## src/rtl/kpn_arb_pkg.sv

```systemverilog
// Shared types and helpers for the KPN channel write-side arbiter.
// Optional per-producer statistics are enabled with KPN_ARB_STATS_EN.
package kpn_arb_pkg;

    localparam int BITS_NUMBER_DEF = 16;
    localparam int STAT_WIDTH      = 16;

    typedef enum logic {
        IDLE  = 1'b0,
        GRANT = 1'b1
    } kpn_arb_state_e;

    function automatic int clog2(input int value);
        int r;
        r = 0;
        while ((1 << r) < value) r++;
        return r;
    endfunction

endpackage

```

## src/rtl/kpn_rr_pick.sv

```systemverilog
// Combinational round-robin picker: first asserted req at or after rr_ptr,
// wrapping modulo N_REQ (non-power-of-2 N_REQ supported).
module kpn_rr_pick
    import kpn_arb_pkg::*;
#(
    parameter int N_REQ = 4
) (
    input  logic [N_REQ-1:0]        req,
    input  logic [clog2(N_REQ)-1:0] rr_ptr,
    output logic [N_REQ-1:0]        winner,
    output logic                    valid
);

    localparam int PTR_W = clog2(N_REQ);
    localparam logic [PTR_W:0] N_EXT = (PTR_W+1)'(N_REQ);

    always_comb begin
        logic [PTR_W:0] pos;
        winner = '0;
        valid  = 1'b0;
        pos    = '0;
        for (int k = 0; k < N_REQ; k++) begin
            pos = {1'b0, rr_ptr} + (PTR_W+1)'(k);
            if (pos >= N_EXT) pos = pos - N_EXT;
            if (!valid && req[pos[PTR_W-1:0]]) begin
                winner[pos[PTR_W-1:0]] = 1'b1;
                valid                  = 1'b1;
            end
        end
    end

endmodule

```

## src/rtl/kpn_channel_arbiter.sv

```systemverilog
// Round-robin burst arbiter sharing one KPN channel FIFO write port among
// N_REQ producers. Define KPN_ARB_STATS_EN for per-producer accept counters.
module kpn_channel_arbiter
    import kpn_arb_pkg::*;
#(
    parameter int BITS_NUMBER = BITS_NUMBER_DEF,
    parameter int N_REQ       = 4,
    parameter int MAX_BURST   = 8
) (
    input  logic                          clk,
    input  logic                          rst,
    input  logic [N_REQ-1:0]              req,
    input  logic [N_REQ-1:0]              req_last,
    input  logic [N_REQ*BITS_NUMBER-1:0]  req_data,
    output logic [N_REQ-1:0]              ack,
    output logic [N_REQ-1:0]              gnt,
    input  logic                          fifo_full,
    output logic                          fifo_wr,
    output logic [BITS_NUMBER-1:0]        fifo_din,
    output logic                          busy,
`ifdef KPN_ARB_STATS_EN
    input  logic [clog2(N_REQ)-1:0]       stat_sel,
    output logic [STAT_WIDTH-1:0]         stat_count,
`endif
    output kpn_arb_state_e                state_dbg,
    output logic [clog2(N_REQ)-1:0]       rr_ptr_dbg
);

    localparam int PTR_W = clog2(N_REQ);
    localparam int CNT_W = clog2(MAX_BURST + 1);
    localparam logic [PTR_W-1:0] LAST_IDX  = PTR_W'(N_REQ - 1);
    localparam logic [CNT_W-1:0] BURST_END = CNT_W'(MAX_BURST - 1);

    kpn_arb_state_e         state, state_d;
    logic [N_REQ-1:0]       gnt_d;
    logic                   busy_d, wr_d;
    logic [BITS_NUMBER-1:0] din_d, owner_data;
    logic [PTR_W-1:0]       rr_ptr, rr_d, owner, owner_d, win_idx, next_ptr;
    logic [CNT_W-1:0]       burst_cnt, cnt_d;
    logic [N_REQ-1:0]       win_onehot;
    logic                   win_valid;
    logic                   owner_req, owner_last, accept, rel;

    kpn_rr_pick #(.N_REQ(N_REQ)) u_pick (
        .req    (req),
        .rr_ptr (rr_ptr),
        .winner (win_onehot),
        .valid  (win_valid)
    );

    always_comb begin
        win_idx    = '0;
        owner_data = '0;
        for (int i = 0; i < N_REQ; i++) begin
            if (win_onehot[i]) win_idx = PTR_W'(i);
            if (gnt[i]) owner_data = req_data[i*BITS_NUMBER +: BITS_NUMBER];
        end
    end

    // Handshake: req[i] is valid for the word on slice i; ack[i] is the
    // same-cycle transfer indication (owner, valid and queue not full).
    assign owner_req  = |(req & gnt);
    assign owner_last = |(req_last & gnt);
    assign accept     = (state == GRANT) && owner_req && !fifo_full;
    assign rel        = (state == GRANT) &&
                        (!owner_req || (accept && (owner_last || burst_cnt == BURST_END)));
    assign ack        = gnt & {N_REQ{accept}};
    assign next_ptr   = (owner == LAST_IDX) ? '0 : owner + 1'b1;

    always_comb begin
        state_d = state;
        gnt_d   = gnt;
        busy_d  = busy;
        rr_d    = rr_ptr;
        cnt_d   = burst_cnt;
        owner_d = owner;
        wr_d    = 1'b0;
        din_d   = fifo_din;
        case (state)
            IDLE: begin
                if (win_valid) begin
                    state_d = GRANT;
                    gnt_d   = win_onehot;
                    busy_d  = 1'b1;
                    cnt_d   = '0;
                    owner_d = win_idx;
                end
            end
            GRANT: begin
                if (accept) begin
                    wr_d  = 1'b1;
                    din_d = owner_data;
                    cnt_d = burst_cnt + 1'b1;
                end
                if (rel) begin
                    state_d = IDLE;
                    gnt_d   = '0;
                    busy_d  = 1'b0;
                    rr_d    = next_ptr;
                end
            end
            default: state_d = IDLE;
        endcase
    end

    always_ff @(posedge clk) begin
        if (rst) begin
            state     <= IDLE;
            gnt       <= '0;
            busy      <= 1'b0;
            rr_ptr    <= '0;
            burst_cnt <= '0;
            owner     <= '0;
            fifo_wr   <= 1'b0;
            fifo_din  <= '0;
        end else begin
            state     <= state_d;
            gnt       <= gnt_d;
            busy      <= busy_d;
            rr_ptr    <= rr_d;
            burst_cnt <= cnt_d;
            owner     <= owner_d;
            fifo_wr   <= wr_d;
            fifo_din  <= din_d;
        end
    end

    assign state_dbg  = state;
    assign rr_ptr_dbg = rr_ptr;

`ifdef KPN_ARB_STATS_EN
    logic [STAT_WIDTH-1:0] stat_cnt [N_REQ];

    // Counters saturate at all-ones; readout is registered.
    always_ff @(posedge clk) begin
        if (rst) begin
            for (int i = 0; i < N_REQ; i++) stat_cnt[i] <= '0;
            stat_count <= '0;
        end else begin
            for (int i = 0; i < N_REQ; i++) begin
                if (ack[i] && stat_cnt[i] != '1) stat_cnt[i] <= stat_cnt[i] + 1'b1;
            end
            stat_count <= (int'(stat_sel) < N_REQ) ? stat_cnt[stat_sel] : '0;
        end
    end
`endif

endmodule

```

## config.mk

```make
export PLATFORM = ihp-sg13g2
export DESIGN_NAME = kpn_channel_arbiter
export DESIGN_NICKNAME = d
export VERILOG_FILES = /design/src/rtl/kpn_arb_pkg.sv /design/src/rtl/kpn_rr_pick.sv /design/src/rtl/kpn_channel_arbiter.sv
export SDC_FILE = /design/constraint.sdc
export NUM_CORES = 1
export LEC_CHECK = 0
export ABC_AREA = 1
export BUFFER_PORTS_ARGS = -buffer_cell sg13g2_buf_4
export CORE_MARGIN = 20
export CORE_UTILIZATION = 40
export CTS_BUF_LIST = sg13g2_buf_8
export CTS_CLUSTER_DIAMETER = 150
export DETAILED_ROUTE_END_ITERATION = 6
export PLACE_DENSITY = 0.81
export SETUP_SLACK_MARGIN = 0.02
export SLEW_MARGIN = 20
export SYNTH_ARGS = -nofsm -noshare
export SYNTH_HDL_FRONTEND = slang
export SYNTH_SLANG_ARGS = --single-unit
```

## constraint.sdc

```tcl
create_clock -name clk -period 1.2 [get_ports clk]
set_input_delay 0.12 -clock clk [delete_from_list [all_inputs] [get_ports clk]]
set_output_delay 0.12 -clock clk [all_outputs]
set_load 0.1 [all_outputs]
```

==> report_table.html, run 1 <==
<table>
<tr><th>Metric</th><th>Value</th></tr>
<tr><th colspan="2">Setup path</th></tr>
<tr><td>Crit path from</td><td>rr_ptr_dbg[0]</td></tr>
<tr><td>Internal reg-to-reg setup slack</td><td>-120 ps</td></tr>
<tr><td>Slowest-stage cell, CP</td><td>sg13g2_dfrbpq_2</td></tr>
<tr><td>CP endpoint</td><td>owner[1]</td></tr>
<tr><td>Highest net fanout along the worst path</td><td>4</td></tr>
<tr><td>CP Class</td><td>register to register</td></tr>
<tr><td>Worst R2R End</td><td>owner[1]</td></tr>
<tr><td>Worst Path Required</td><td>1240 ps</td></tr>
<tr><td>Critical Path Source Type</td><td>register</td></tr>
<tr><td>Chain of cells forming the critical path</td><td>buf_8, buf_8, nand2_1, nand2_2, nand2_2, nand2_2, nor2_2, buf_1, nand2_1, nor2_2, nor2_1, nand2_1, nand2_2, nand2_1, nor2_1, nor2_1</td></tr>
<tr><td>Number of cells traversed by the worst register-to-register path</td><td>16</td></tr>
<tr><td>Longest individual stage delay on the worst path</td><td>200 ps</td></tr>
<tr><td>Logic depth of the worst setup path including buffers</td><td>16</td></tr>
<tr><td>Arrival @ worst endpoint</td><td>1370 ps</td></tr>
<tr><td>RR Startpoint</td><td>rr_ptr_dbg[0]</td></tr>
<tr><td>Cell family with most CP delay</td><td>simple AND/OR/NAND/NOR gates</td></tr>
<tr><td>Critical path buffer and inverter count</td><td>3</td></tr>
<tr><td>Setup crit end kind</td><td>register</td></tr>
<tr><th colspan="2">STA</th></tr>
<tr><td>Number of setup violations in the final report</td><td>17</td></tr>
<tr><td>Number of max-fanout violations in the final report</td><td>0</td></tr>
<tr><td>Setup repair after global routing missed its margin</td><td>yes</td></tr>
<tr><td>Number of max-slew violations in the final report</td><td>0</td></tr>
<tr><td>Timing-limited maximum frequency</td><td>755.3 MHz</td></tr>
<tr><td>PnR worst setup slack</td><td>-124.0 ps</td></tr>
<tr><td>Post-layout min period</td><td>1324 ps</td></tr>
<tr><td>Clock Skews</td><td>5.222 ps</td></tr>
<tr><td>Portion of the clock cycle consumed by the worst path in the final layout</td><td>1.103</td></tr>
<tr><td>Worst-Margin Slew</td><td>262.9 ps</td></tr>
<tr><td>Final Hold Vio Count</td><td>0</td></tr>
<tr><td>Normalized max-slew margin</td><td>0.8952</td></tr>
<tr><th colspan="2">Run status</th></tr>
<tr><td>Run status</td><td>finished, violations left</td></tr>
<tr><td>Violated checks</td><td>setup timing</td></tr>
<tr><th colspan="2">Detailed routing</th></tr>
<tr><td>Antenna Violating Nets Remaining</td><td>0</td></tr>
<tr><td>Average wire per standard cell</td><td>23.23 um</td></tr>
<tr><td>Via density</td><td>5.333</td></tr>
<tr><td>Detailed-route DRC error count</td><td>0</td></tr>
<tr><td>Wire length on Metal3</td><td>4.810 mm</td></tr>
<tr><td>Metal2 routed wirelength after detailed routing</td><td>6.983 mm</td></tr>
<tr><td>Number of DRC violations after detailed-routing iteration 0</td><td>183</td></tr>
<tr><td>Metal4 routed wirelength</td><td>469 um</td></tr>
<tr><td>DRT Wirelength</td><td>12.26 mm</td></tr>
<tr><td>Detailed Routing Iterations Pass 1</td><td>4</td></tr>
<tr><td>Count of vias placed by the detailed router</td><td>2816</td></tr>
<tr><td>Top layer reached by signal wires</td><td>Metal4</td></tr>
<tr><th colspan="2">Cells and area</th></tr>
<tr><td>Final std cells w/o fill</td><td>528</td></tr>
<tr><td>Area of all placed cells without fillers</td><td>6846 um2</td></tr>
<tr><td>Fraction of final layout cells sized beyond drive strength 1</td><td>0.3902</td></tr>
<tr><td>Net count reported at finish</td><td>598</td></tr>
<tr><td>Number of filler instances in the final layout</td><td>446</td></tr>
<tr><td>Post-synthesis to final-layout area growth</td><td>69.50%</td></tr>
<tr><td>Antenna diode count</td><td>0</td></tr>
<tr><td>Footprint of the multi-input gates</td><td>2290 um2</td></tr>
<tr><td>Register area</td><td>1531 um2</td></tr>
<tr><th colspan="2">Floorplan</th></tr>
<tr><td>Count of boundary I/O pins</td><td>104</td></tr>
<tr><td>Die Footprint</td><td>19740 um2</td></tr>
<tr><td>Placeable core area</td><td>9480 um2</td></tr>
<tr><td>Horizontal die dimension</td><td>140.5 um</td></tr>
<tr><td>Row count</td><td>25</td></tr>
<tr><td>Tap cells</td><td>0</td></tr>
<tr><td>Die extent in y</td><td>140.5 um</td></tr>
<tr><td>Effective utilization at floorplan</td><td>0.4260</td></tr>
<tr><th colspan="2">Power</th></tr>
<tr><td>Leak Pwr</td><td>226.8 nW</td></tr>
<tr><td>Maximum vdd drop</td><td>23.25 mV</td></tr>
<tr><td>Power per standard cell area</td><td>863.1 nW/um2</td></tr>
<tr><th colspan="2">CTS</th></tr>
<tr><td>Number of clock sinks</td><td>31</td></tr>
<tr><td>Count of hold buffers inserted by post-cts repair</td><td>0</td></tr>
<tr><td>Worst-skew pair later-pin latency</td><td>170 ps</td></tr>
<tr><td>Number of buffers on the longest clock path</td><td>2</td></tr>
<tr><td>Root buffer cell</td><td>sg13g2_buf_8</td></tr>
<tr><td>Clock tree from TritonCTS</td><td>built</td></tr>
<tr><td>Reg clk slew, reported paths</td><td>30 ps</td></tr>
<tr><td>H-Tree Level Count</td><td>3</td></tr>
<tr><td>Clock buffers created by TritonCTS</td><td>9</td></tr>
<tr><th colspan="2">Run</th></tr>
<tr><td>Count of maximum capacitance violations</td><td>0</td></tr>
<tr><th colspan="2">Logic synthesis</th></tr>
<tr><td>Top cells by area in the synthesized netlist</td><td>sg13g2_dfrbpq_1, sg13g2_nand2_1, sg13g2_a21oi_1</td></tr>
<tr><td>Post-Synthesis Cells</td><td>334</td></tr>
<tr><td>Number of distinct library cells after synthesis</td><td>25</td></tr>
<tr><td>Number of warnings issued by yosys</td><td>1</td></tr>
<tr><td>Netlist Area Pre-Place</td><td>4039 um2</td></tr>
<tr><td>Share of Yosys cell area claimed by the top area cell type</td><td>0.3761</td></tr>
<tr><td>Cell accounting for the most synthesized area</td><td>sg13g2_dfrbpq_1</td></tr>
<tr><td>Top-count cell post-synth</td><td>sg13g2_nand2_1</td></tr>
<tr><td>Post-synthesis sequential area ratio</td><td>0.3761</td></tr>
<tr><td>Syn avg cell area</td><td>12.09 um2</td></tr>
<tr><td>Top cell types by occurrence after synthesis</td><td>sg13g2_nand2_1, sg13g2_a21oi_1, sg13g2_o21ai_1, sg13g2_inv_1, sg13g2_dfrbpq_1</td></tr>
<tr><td>Synth Flop Type</td><td>sg13g2_dfrbpq_1</td></tr>
<tr><td>Flop and latch count out of synthesis</td><td>31</td></tr>
<tr><th colspan="2">Hold path</th></tr>
<tr><td>Kind of path behind the tightest hold check</td><td>input pin to register</td></tr>
<tr><th colspan="2">Place</th></tr>
<tr><td>Placed wire-length estimate after detailed placement</td><td>9.557 mm</td></tr>
<tr><td>Worst setup slack after placement</td><td>-59.26 ps</td></tr>
<tr><td>Number of cells in the design after placement</td><td>487</td></tr>
<tr><td>Number of port buffers</td><td>103</td></tr>
<tr><td>GP Congestion</td><td>0.5940</td></tr>
<tr><td>Placed cell area</td><td>5960 um2</td></tr>
<tr><th colspan="2">GRT</th></tr>
<tr><td>Wire length of the first global-routing pass</td><td>17.86 mm</td></tr>
<tr><td>Grt total ovfl</td><td>0</td></tr>
<tr><td>Global Route Usage Sum</td><td>0.08280</td></tr>
<tr><td>Vias in the first global route</td><td>2737</td></tr>
<tr><td>Pin count of the biggest net entering global routing</td><td>9</td></tr>
<tr><td>Initial antenna violation count</td><td>0</td></tr>
</table>
[where the power goes]
part           switching, mW  total, mW  internal [mW]
logic                   1.99       3.24           1.25
clock network          0.316      0.882          0.567
registers              0.133       1.79           1.66
[final cells by class]
type                       instances  area share
timing repair buffer             167      0.3395
multi-input combinational        245      0.3345
sequential                        31      0.2237
inverter                          38     0.03287
tie                               31     0.03287
clock buffer                       9     0.03101
clock inverter                     7    0.005566
[cells in the final DEF, fill, tap and decap left out, drive strengths merged]
| cell type | count |
|---|---|
| nand3 | 8 |
| a22oi | 16 |
| o21ai | 39 |
| xnor2 | 1 |
| a221oi | 1 |
| nand4 | 1 |
| xor2 | 1 |
| dfrbpq | 31 |
| buf | 176 |
| inv | 45 |
| nor2 | 34 |
| nand2b | 3 |
| nor3 | 3 |
| a21oi | 49 |
| nand2 | 84 |
| or2 | 1 |
| nor2b | 4 |
| tiehi | 31 |
[worst register-to-register path: cells and delay by family (launching register included)]
family	cells	stage delay, ps
buf+inv	3	240
simple gates	13	750
flops	1	200
[repair_timing]
item                       CTS  global route
gates resized for setup     14            53
setup buffers               16            13
setup endpoints to repair   18            36
gates cloned                 0             0
pin swaps                   12            28
[state kept, by name, summed over array words and instances (netlist names)]
register    flops
fifo_din       16
burst_cnt       4
gnt             4
owner           2
rr_ptr_dbg      2
busy            1
fifo_wr         1
state_dbg       1
[metrics by stage]
| stage | power [mW] | hold slack [ps] | utilization | setup TNS, ps |
|---|---|---|---|---|
| 4_1_cts | 5.549 | 96.42 | 0.6796 | -367.5 |
| 2_1_floorplan | 3.675 | 257.6 | - | -1794 |
| 3_3_place_gp | 4.400 | 268.6 | 0.6287 | 0 |
| 6_report | 5.909 | 110.8 | 0.7221 | -943.1 |
| 5_1_grt | 6.228 | 96.13 | 0.7221 | -2687 |
| 3_5_place_dp | 4.453 | 278.9 | 0.6287 | -328.5 |
[routing by layer]
layer   GRT usage  vias up
Metal1          -     1476
Metal2     0.2210     1247
Metal3     0.1213       93
Metal4   0.001907        0
Metal5          0        -
[worst min path at each step]
stage / from / to / slack [ps] / cells after the start
after CTS: rst / burst_cnt[3] / 100 / 2
after floorplan: burst_cnt[2] / burst_cnt[2] / 260 / 2
after detailed placement: burst_cnt[2] / burst_cnt[2] / 280 / 2
after global placement: burst_cnt[2] / burst_cnt[2] / 270 / 2
final: rst / gnt[0] / 110 / 2
after global routing: rst / burst_cnt[3] / 100 / 2
[logic make-up (layout without fill, tap and decap cells)]
kind of cell,Yosys count,in the layout,synth area share
flops,31,31,0.3761
xor+xnor,2,2,0.007189
other cells,1,31,0.001797
buf+inv,57,221,0.09930
simple gates,138,138,0.2700
compound gates,105,105,0.2456
No activity file was read; power rests on OpenSTA's default activity.
==> run 2: changes to the inputs <==
CELL_PAD_IN_SITES_DETAIL_PLACEMENT = 1   (was default)
CELL_PAD_IN_SITES_GLOBAL_PLACEMENT = 2   (was default)
CORE_ASPECT_RATIO = 1.75   (was default)
CORE_UTILIZATION = 26   (was 40)
PLACE_DENSITY = 0.9   (was 0.81)
==> report_table.html, run 2 (synthesis results as in run 1) <==
<table>
<tr><th>Metric</th><th>Value</th></tr>
<tr><th colspan="2">Power</th></tr>
<tr><td>Maximum vdd drop</td><td>6.954 mV (-70%)</td></tr>
<tr><td>Power per standard cell area</td><td>872.0 nW/um2 (+1.0%)</td></tr>
<tr><td>Leak Pwr</td><td>506.8 nW (+120%)</td></tr>
<tr><td>Total design power</td><td>5.848 mW (-1.0%)</td></tr>
<tr><th colspan="2">Cells and area</th></tr>
<tr><td>Largest registers ranked by flip-flop count</td><td>fifo_din x16, burst_cnt x4, gnt x4</td></tr>
<tr><td>Fraction of final layout cells sized beyond drive strength 1</td><td>0.3785 (-0.01162)</td></tr>
<tr><td>Utilization after layout</td><td>0.4513 (-0.2708)</td></tr>
<tr><td>Net count reported at finish</td><td>601 (+0.50%)</td></tr>
<tr><td>Antenna diode count</td><td>0 (unchanged)</td></tr>
<tr><td>Max FFs per register</td><td>16 (unchanged)</td></tr>
<tr><td>Post-synthesis to final-layout area growth</td><td>66.04%</td></tr>
<tr><td>Number of filler instances in the final layout</td><td>1111 (+150%)</td></tr>
<tr><td>Register area</td><td>1531 um2 (unchanged)</td></tr>
<tr><td>Commonest cells after routing, fill and taps aside</td><td>sg13g2_buf_4, sg13g2_nand2_1, sg13g2_buf_1</td></tr>
<tr><td>Final std cells w/o fill</td><td>531 (+0.57%)</td></tr>
<tr><td>Most common cell after layout, fill and taps aside</td><td>sg13g2_buf_4</td></tr>
<tr><td>Largest register by flop count</td><td>fifo_din</td></tr>
<tr><td>Footprint of the multi-input gates</td><td>2286 um2 (-0.16%)</td></tr>
<tr><th colspan="2">STA</th></tr>
<tr><td>Number of max-fanout violations in the final report</td><td>0 (unchanged)</td></tr>
<tr><td>Final Hold Vio Count</td><td>0 (unchanged)</td></tr>
<tr><td>Setup repair after global routing missed its margin</td><td>yes</td></tr>
<tr><td>PnR worst setup slack</td><td>-43.84 ps (+80.19 ps)</td></tr>
<tr><td>Timing-limited maximum frequency</td><td>804.0 MHz (+6.4%)</td></tr>
<tr><td>Clock Skews</td><td>2.647 ps (-2.575 ps)</td></tr>
<tr><td>Number of setup violations in the final report</td><td>10 (-7)</td></tr>
<tr><td>Final TNS setup</td><td>-322.4 ps (+620.8 ps)</td></tr>
<tr><td>Portion of the clock cycle consumed by the worst path in the final layout</td><td>1.037 (-0.06682)</td></tr>
<tr><td>Post-layout min period</td><td>1244 ps (-80.19 ps)</td></tr>
<tr><td>Number of max-slew violations in the final report</td><td>0 (unchanged)</td></tr>
<tr><td>Normalized max-slew margin</td><td>0.9189 (+0.02378)</td></tr>
<tr><td>Worst-Margin Slew</td><td>203.2 ps (-59.63 ps)</td></tr>
<tr><th colspan="2">Hold path</th></tr>
<tr><td>Count of cells along the worst hold path</td><td>2 (unchanged)</td></tr>
<tr><td>Hold Path Origin</td><td>rst</td></tr>
<tr><td>Worst hold path endpoint</td><td>fifo_din[0]</td></tr>
<tr><td>Kind of path behind the tightest hold check</td><td>input pin to register</td></tr>
<tr><th colspan="2">Floorplan</th></tr>
<tr><td>Die Footprint</td><td>27500 um2 (+39%)</td></tr>
<tr><td>Die extent in y</td><td>204.9 um (+46%)</td></tr>
<tr><td>Placeable core area</td><td>14860 um2 (+57%)</td></tr>
<tr><td>Tap cells</td><td>0 (unchanged)</td></tr>
<tr><td>Row count</td><td>42 (+68%)</td></tr>
<tr><td>Effective utilization at floorplan</td><td>0.2718 (-0.1542)</td></tr>
<tr><td>Horizontal die dimension</td><td>134.2 um (-4.5%)</td></tr>
<tr><td>Count of boundary I/O pins</td><td>104 (unchanged)</td></tr>
<tr><th colspan="2">Setup path</th></tr>
<tr><td>RR Startpoint</td><td>rr_ptr_dbg[0]</td></tr>
<tr><td>Worst Path Required</td><td>1240 ps (about the same)</td></tr>
<tr><td>Slowest-stage cell, CP</td><td>sg13g2_dfrbpq_2</td></tr>
<tr><td>Number of cells traversed by the worst register-to-register path</td><td>10 (-6)</td></tr>
<tr><td>Cell seen most often among critical-path stages</td><td>sg13g2_nand2_1</td></tr>
<tr><td>Critical Path Source Type</td><td>register</td></tr>
<tr><td>Setup crit end kind</td><td>register</td></tr>
<tr><td>Highest net fanout along the worst path</td><td>7 (+3)</td></tr>
<tr><td>Chain of cells forming the critical path</td><td>xor2_1, nand2_1, o21ai_1, buf_2, nor2b_2, buf_1, nand2_1, nand3_1, nand2_1, a21oi_1</td></tr>
<tr><td>CP Class</td><td>register to register</td></tr>
<tr><td>Longest individual stage delay on the worst path</td><td>230 ps (+30 ps)</td></tr>
<tr><td>Worst R2R End</td><td>gnt[0]</td></tr>
<tr><td>Arrival @ worst endpoint</td><td>1290 ps (-80 ps)</td></tr>
<tr><td>Internal reg-to-reg setup slack</td><td>-40 ps (+80 ps)</td></tr>
<tr><th colspan="2">Run status</th></tr>
<tr><td>Run status</td><td>finished, violations left</td></tr>
<tr><td>Violated checks</td><td>setup timing</td></tr>
<tr><th colspan="2">Detailed routing</th></tr>
<tr><td>Antenna Violating Nets Remaining</td><td>0 (unchanged)</td></tr>
<tr><td>Count of vias placed by the detailed router</td><td>2668 (-5.3%)</td></tr>
<tr><td>Wire length on Metal3</td><td>5.160 mm (+7.3%)</td></tr>
<tr><td>Detailed-route DRC error count</td><td>0 (unchanged)</td></tr>
<tr><td>Metal4 routed wirelength</td><td>319 um (-32%)</td></tr>
<tr><td>DRT Wirelength</td><td>13.37 mm (+9.1%)</td></tr>
<tr><td>Number of DRC violations after detailed-routing iteration 0</td><td>101 (-45%)</td></tr>
<tr><td>Via density</td><td>5.024 (-5.8%)</td></tr>
<tr><td>Detailed Routing Iterations Pass 1</td><td>4 (unchanged)</td></tr>
<tr><td>Average wire per standard cell</td><td>25.19 um (+8.4%)</td></tr>
<tr><td>Metal2 routed wirelength after detailed routing</td><td>7.894 mm (+13%)</td></tr>
<tr><th colspan="2">GRT</th></tr>
<tr><td>Global Route Usage Sum</td><td>0.06896 (-0.01385)</td></tr>
<tr><td>Grt total ovfl</td><td>0 (unchanged)</td></tr>
<tr><td>Wire length of the first global-routing pass</td><td>20.16 mm (+13%)</td></tr>
<tr><td>Initial antenna violation count</td><td>0 (unchanged)</td></tr>
<tr><td>Vias in the first global route</td><td>2854 (+4.3%)</td></tr>
<tr><td>Pin count of the biggest net entering global routing</td><td>9 (unchanged)</td></tr>
<tr><th colspan="2">Place</th></tr>
<tr><td>Number of cells in the design after placement</td><td>499 (+2.5%)</td></tr>
<tr><td>Placed wire-length estimate after detailed placement</td><td>11.38 mm (+19%)</td></tr>
<tr><td>Number of port buffers</td><td>103 (unchanged)</td></tr>
<tr><td>GP Congestion</td><td>0.5872 (-1.1%)</td></tr>
<tr><th colspan="2">CTS</th></tr>
<tr><td>Clock tree from TritonCTS</td><td>built</td></tr>
<tr><td>Clock buffers created by TritonCTS</td><td>9 (unchanged)</td></tr>
<tr><td>H-Tree Level Count</td><td>3 (unchanged)</td></tr>
<tr><td>Worst-skew pair later-pin latency</td><td>170 ps (about the same)</td></tr>
<tr><td>Number of buffers on the longest clock path</td><td>2 (unchanged)</td></tr>
<tr><td>Root buffer cell</td><td>sg13g2_buf_8</td></tr>
<tr><td>Number of clock sinks</td><td>31 (unchanged)</td></tr>
<tr><td>Reg clk slew, reported paths</td><td>30 ps (about the same)</td></tr>
<tr><th colspan="2">Run</th></tr>
<tr><td>Count of maximum capacitance violations</td><td>0 (unchanged)</td></tr>
</table>
-- run 2: cell count changes in the layout (fill, tap and decap cells not counted), moves of 4 or more --
cell	change
sg13g2_buf_1	+7
sg13g2_buf_2	+4
sg13g2_nor2_1	+4
sg13g2_nand2_1	-4
sg13g2_nand2_2	+4
sg13g2_buf_8	-5
sg13g2_nor2_2	-4
-- run 2: critical path: cells and delay by family (launching register included) --
family / cells / cell delay, ps
AND/OR/NAND/NOR: 5 / 360
flip-flops: 1 / 230
buffers and inverters: 2 / 200
XOR/XNOR: 1 / 190
AO/OA/AOI/OAI: 2 / 140
-- run 2: what timing repair did --
| action | in CTS | in global routing |
|---|---|---|
| setup buffers | 11 | 5 |
| setup endpoints to repair | 32 | 32 |
| hold buffers | 0 | 0 |
| resized for setup | 19 | 34 |
| pin swaps | 9 | 14 |
-- run 2: through the flow --
stage,worst slack (ps),cell area (um2),hold WS [ps]
final,-43.84,6706,97.42
after global routing,-177.2,6706,89.39
after CTS,-45.80,6463,90.64
after detailed placement,-99.41,6031,272.7
after global placement,-32.76,6031,267.1
after floorplan,-153.5,4322,257.6
-- run 2: how the worst max path moves through the flow --
| stage | from | end | slack, ps | cells past startpoint |
|---|---|---|---|---|
| 5_1_grt | rr_ptr_dbg[0] | owner[0] | -180 | 13 |
| 3_5_place_dp | rr_ptr_dbg[0] | owner[1] | -100 | 14 |
| 6_report | rr_ptr_dbg[0] | gnt[0] | -40 | 10 |
| 4_1_cts | rr_ptr_dbg[0] | burst_cnt[0] | -50 | 12 |
| 3_3_place_gp | rr_ptr_dbg[0] | owner[1] | -30 | 13 |
| 2_1_floorplan | gnt[2] | ack[0] | -150 | 8 |
-- run 2: cell type report --
| cell class | count | area share |
|---|---|---|
| Tie cell | 31 | 0.03355 |
| Clock inverter | 7 | 0.005682 |
| Sequential cell | 31 | 0.2284 |
| Timing Repair Buffer | 170 | 0.3263 |
| Inverter | 38 | 0.03355 |
| Clock buffer | 9 | 0.03166 |
| Multi-Input combinational cell | 245 | 0.3409 |
-- run 2: power by group --
group	switching, mW	internal (mW)
Combinational	1.98	1.19
Clock	0.322	0.566
Sequential	0.137	1.66
-- run 2: per-layer routing --
layer | GRT usage | share of wire | vias to the layer above
Metal1 | - | - | 1477
Metal2 | 0.1926 | 0.59 | 1151
Metal3 | 0.09475 | 0.39 | 40
Metal4 | 0 | 0.024 | 0
Metal5 | 0 | 0 | -
==> run 3: changes to the inputs <==
CELL_PAD_IN_SITES_DETAIL_PLACEMENT = default   (was 1)
CELL_PAD_IN_SITES_GLOBAL_PLACEMENT = default   (was 2)
CORE_UTILIZATION = 46   (was 26)
==> report_table.html, run 3 (synthesis results as in run 1) <==
<table>
<tr><th>Metric</th><th>Value</th></tr>
<tr><th colspan="2">Run status</th></tr>
<tr><td>Run status</td><td>finished, violations left</td></tr>
<tr><td>Violated checks</td><td>setup timing</td></tr>
<tr><th colspan="2">CTS</th></tr>
<tr><td>Number of clock sinks</td><td>31 (unchanged)</td></tr>
<tr><td>Worst-skew pair later-pin latency</td><td>170 ps (about the same)</td></tr>
<tr><td>Clock buffers created by TritonCTS</td><td>9 (unchanged)</td></tr>
<tr><td>Number of buffers on the longest clock path</td><td>2 (unchanged)</td></tr>
<tr><td>H-Tree Level Count</td><td>3 (unchanged)</td></tr>
<tr><td>Clock tree from TritonCTS</td><td>built</td></tr>
<tr><td>Reg clk slew, reported paths</td><td>30 ps (about the same)</td></tr>
<tr><td>Root buffer cell</td><td>sg13g2_buf_8</td></tr>
<tr><th colspan="2">Power</th></tr>
<tr><td>Clock Power Share</td><td>0.155 (+0.003)</td></tr>
<tr><td>Maximum vdd drop</td><td>4.466 mV (-36%)</td></tr>
<tr><td>Power per standard cell area</td><td>872.8 nW/um2 (about the same)</td></tr>
<tr><td>Proportion of power drawn by flip-flops and latches</td><td>0.315 (+0.008)</td></tr>
<tr><td>Net Sw Power</td><td>2.370 mW (-2.8%)</td></tr>
<tr><td>Leak Pwr</td><td>178.9 nW (-65%)</td></tr>
<tr><td>Total design power</td><td>5.698 mW (-2.6%)</td></tr>
<tr><td>Internal power summed over all cells</td><td>3.328 mW (-2.4%)</td></tr>
<tr><td>Logic gate share of total power</td><td>0.530 (-0.011)</td></tr>
<tr><td>Switching power as a share of total power</td><td>0.4159 (-0.0007919)</td></tr>
<tr><th colspan="2">Detailed routing</th></tr>
<tr><td>Antenna Violating Nets Remaining</td><td>0 (unchanged)</td></tr>
<tr><td>Metal2 routed wirelength after detailed routing</td><td>6.606 mm (-16%)</td></tr>
<tr><td>Detailed Routing Iterations Pass 1</td><td>4 (unchanged)</td></tr>
<tr><td>DRT Wirelength</td><td>12.12 mm (-9.4%)</td></tr>
<tr><td>Number of DRC violations after detailed-routing iteration 0</td><td>205 (+100%)</td></tr>
<tr><td>Top layer reached by signal wires</td><td>Metal4</td></tr>
<tr><td>Metal4 routed wirelength</td><td>856 um (+170%)</td></tr>
<tr><td>Count of vias placed by the detailed router</td><td>2849 (+6.8%)</td></tr>
<tr><td>Via density</td><td>5.437 (+8.2%)</td></tr>
<tr><td>Wire length on Metal3</td><td>4.657 mm (-9.7%)</td></tr>
<tr><td>Detailed-route DRC error count</td><td>0 (unchanged)</td></tr>
<tr><td>Average wire per standard cell</td><td>23.13 um (-8.2%)</td></tr>
<tr><th colspan="2">GRT</th></tr>
<tr><td>Global Route Usage Sum</td><td>0.09003 (+0.02107)</td></tr>
<tr><td>Grt total ovfl</td><td>0 (unchanged)</td></tr>
<tr><td>Initial antenna violation count</td><td>0 (unchanged)</td></tr>
<tr><td>Pin count of the biggest net entering global routing</td><td>9 (unchanged)</td></tr>
<tr><td>Vias in the first global route</td><td>2718 (-4.8%)</td></tr>
<tr><td>Wire length of the first global-routing pass</td><td>17.68 mm (-12%)</td></tr>
<tr><th colspan="2">Cells and area</th></tr>
<tr><td>Most common cell after layout, fill and taps aside</td><td>sg13g2_buf_4</td></tr>
<tr><td>Max FFs per register</td><td>16 (unchanged)</td></tr>
<tr><td>Commonest cells after routing, fill and taps aside</td><td>sg13g2_buf_4, sg13g2_nand2_1, sg13g2_a21oi_1</td></tr>
<tr><td>Register area</td><td>1531 um2 (unchanged)</td></tr>
<tr><td>Largest register by flop count</td><td>fifo_din</td></tr>
<tr><td>Utilization after layout</td><td>0.7649 (+0.3136)</td></tr>
<tr><td>Antenna diode count</td><td>0 (unchanged)</td></tr>
<tr><td>Fraction of final layout cells sized beyond drive strength 1</td><td>0.3550 (-0.02357)</td></tr>
<tr><td>Post-synthesis to final-layout area growth</td><td>61.64%</td></tr>
<tr><td>Net count reported at finish</td><td>594 (-1.2%)</td></tr>
<tr><td>Footprint of the multi-input gates</td><td>2210 um2 (-3.3%)</td></tr>
<tr><td>Largest registers ranked by flip-flop count</td><td>fifo_din x16, burst_cnt x4, gnt x4</td></tr>
<tr><td>Number of filler instances in the final layout</td><td>391 (-65%)</td></tr>
<tr><th colspan="2">STA</th></tr>
<tr><td>Worst-Margin Slew</td><td>182.4 ps (-20.80 ps)</td></tr>
<tr><td>Normalized max-slew margin</td><td>0.9272 (+0.008296)</td></tr>
<tr><td>Number of max-slew violations in the final report</td><td>0 (unchanged)</td></tr>
<tr><td>Number of setup violations in the final report</td><td>12 (+2)</td></tr>
<tr><td>Post-layout min period</td><td>1309 ps (+64.77 ps)</td></tr>
<tr><td>Final Hold Vio Count</td><td>0 (unchanged)</td></tr>
<tr><td>Setup repair after global routing missed its margin</td><td>yes</td></tr>
<tr><td>Portion of the clock cycle consumed by the worst path in the final layout</td><td>1.091 (+0.05398)</td></tr>
<tr><td>Timing-limited maximum frequency</td><td>764.2 MHz (-4.9%)</td></tr>
<tr><td>PnR worst setup slack</td><td>-108.6 ps (-64.77 ps)</td></tr>
<tr><td>Clock Skews</td><td>3.693 ps (+1.046 ps)</td></tr>
<tr><td>Final TNS setup</td><td>-934.4 ps (-612.0 ps)</td></tr>
<tr><td>Number of max-fanout violations in the final report</td><td>0 (unchanged)</td></tr>
<tr><th colspan="2">Floorplan</th></tr>
<tr><td>Count of boundary I/O pins</td><td>104 (unchanged)</td></tr>
<tr><td>Tap cells</td><td>0 (unchanged)</td></tr>
<tr><td>Die extent in y</td><td>164.0 um (-20%)</td></tr>
<tr><td>Placeable core area</td><td>8535 um2 (-43%)</td></tr>
<tr><td>Effective utilization at floorplan</td><td>0.4732 (+0.2014)</td></tr>
<tr><td>Row count</td><td>32 (-24%)</td></tr>
<tr><td>Horizontal die dimension</td><td>110.8 um (-17%)</td></tr>
<tr><td>Die Footprint</td><td>18170 um2 (-34%)</td></tr>
<tr><th colspan="2">Hold path</th></tr>
<tr><td>Count of cells along the worst hold path</td><td>2 (unchanged)</td></tr>
<tr><td>Kind of path behind the tightest hold check</td><td>input pin to register</td></tr>
<tr><td>Hold Path Origin</td><td>rst</td></tr>
<tr><th colspan="2">Setup path</th></tr>
<tr><td>Crit path from</td><td>rr_ptr_dbg[0]</td></tr>
<tr><td>Cell family with most CP delay</td><td>simple AND/OR/NAND/NOR gates</td></tr>
<tr><td>Setup crit end kind</td><td>register</td></tr>
<tr><td>Slowest-stage cell, CP</td><td>sg13g2_dfrbpq_2</td></tr>
<tr><td>Cell seen most often among critical-path stages</td><td>sg13g2_nor2_2</td></tr>
<tr><td>Longest individual stage delay on the worst path</td><td>230 ps (about the same)</td></tr>
<tr><td>RR Startpoint</td><td>rr_ptr_dbg[0]</td></tr>
<tr><td>Arrival @ worst endpoint</td><td>1350 ps (+60 ps)</td></tr>
<tr><td>Highest net fanout along the worst path</td><td>7 (unchanged)</td></tr>
<tr><td>CP Class</td><td>register to register</td></tr>
<tr><td>Worst Path Required</td><td>1240 ps (about the same)</td></tr>
<tr><td>Critical Path Source Type</td><td>register</td></tr>
<tr><td>Number of cells traversed by the worst register-to-register path</td><td>10 (unchanged)</td></tr>
<tr><td>Logic depth of the worst setup path including buffers</td><td>10 (unchanged)</td></tr>
<tr><td>Critical path buffer and inverter count</td><td>2 (unchanged)</td></tr>
<tr><td>Chain of cells forming the critical path</td><td>xor2_1, nand2_1, o21ai_1, buf_2, nor2_2, nor2_2, nor2_2, inv_2, nand2_2, a21oi_2</td></tr>
<tr><th colspan="2">Place</th></tr>
<tr><td>Number of port buffers</td><td>103 (unchanged)</td></tr>
<tr><td>GP Congestion</td><td>0.6076 (+3.5%)</td></tr>
<tr><td>Placed wire-length estimate after detailed placement</td><td>9.558 mm (-16%)</td></tr>
<tr><th colspan="2">Run</th></tr>
<tr><td>Count of maximum capacitance violations</td><td>0 (unchanged)</td></tr>
</table>
## run 3: cell types whose count changed in the layout (fill, tap and decap cells not counted), sizes merged
| cell | delta |
|---|---|
| buf | -7 |
## run 3: worst paths after layout
| check | end | slack [ps] |
|---|---|---|
| setup / recovery | burst_cnt[3] | -110 |
| hold reg to reg | burst_cnt[2] | 280 |
| setup reg to reg | burst_cnt[3] | -110 |
| hold / removal | fifo_din[5] | 110 |
## run 3: area by class of cell
class | count | area share
clock buffer | 9 | 0.03252
multi-input combinational | 245 | 0.3385
sequential | 31 | 0.2346
clock inverter | 7 | 0.005837
tie | 31 | 0.03446
inverter | 38 | 0.03446
timing repair buffer | 163 | 0.3196
## run 3: through the flow
| stage | instance area [um2] | cells | hold slack [ps] | setup WS [ps] |
|---|---|---|---|---|
| 4_1_cts | 6234 | 504 | 111.9 | -51.06 |
| 3_3_place_gp | 5888 | 485 | 265.5 | -5.218 |
| 6_report | 6528 | 524 | 114.2 | -108.6 |
| 5_1_grt | 6528 | 524 | 111.5 | -214.0 |
| 2_1_floorplan | 4322 | 364 | 257.6 | -153.5 |
| 3_5_place_dp | 5888 | 485 | 270.9 | -67.13 |
## run 3: power groups by stage
stage	clock network, mW	registers [mW]	logic (mW)
after floorplan	0	2.24	1.44
after global placement	0	1.81	2.50
after detailed placement	0	1.81	2.57
after CTS	0.890	1.79	2.68
after global routing	0.939	1.81	3.26
final	0.883	1.80	3.02
## run 3: what timing repair did
item | CTS | global route
pin swaps | 4 | 15
setup buffers | 3 | 20
endpoints found under the setup margin | 17 | 32
gates resized for setup | 12 | 34
hold buffers | 0 | 0
## run 3: worst register-to-register path: stages (launching register included)
cell and delay [ps]:
sg13g2_dfrbpq_2 230, sg13g2_xor2_1 210, sg13g2_nand2_1 90, sg13g2_o21ai_1 50
sg13g2_buf_2 120, sg13g2_nor2_2 50, sg13g2_nor2_2 130, sg13g2_nor2_2 100
sg13g2_inv_2 60, sg13g2_nand2_2 60, sg13g2_a21oi_2 80
## run 3: per-layer routing
layer / track usage / vias up
Metal3: 0.1232 / 119
Metal2: 0.2537 / 1270
Metal5: 0 / -
Metal1: - / 1460
Metal4: 0.002171 / 0
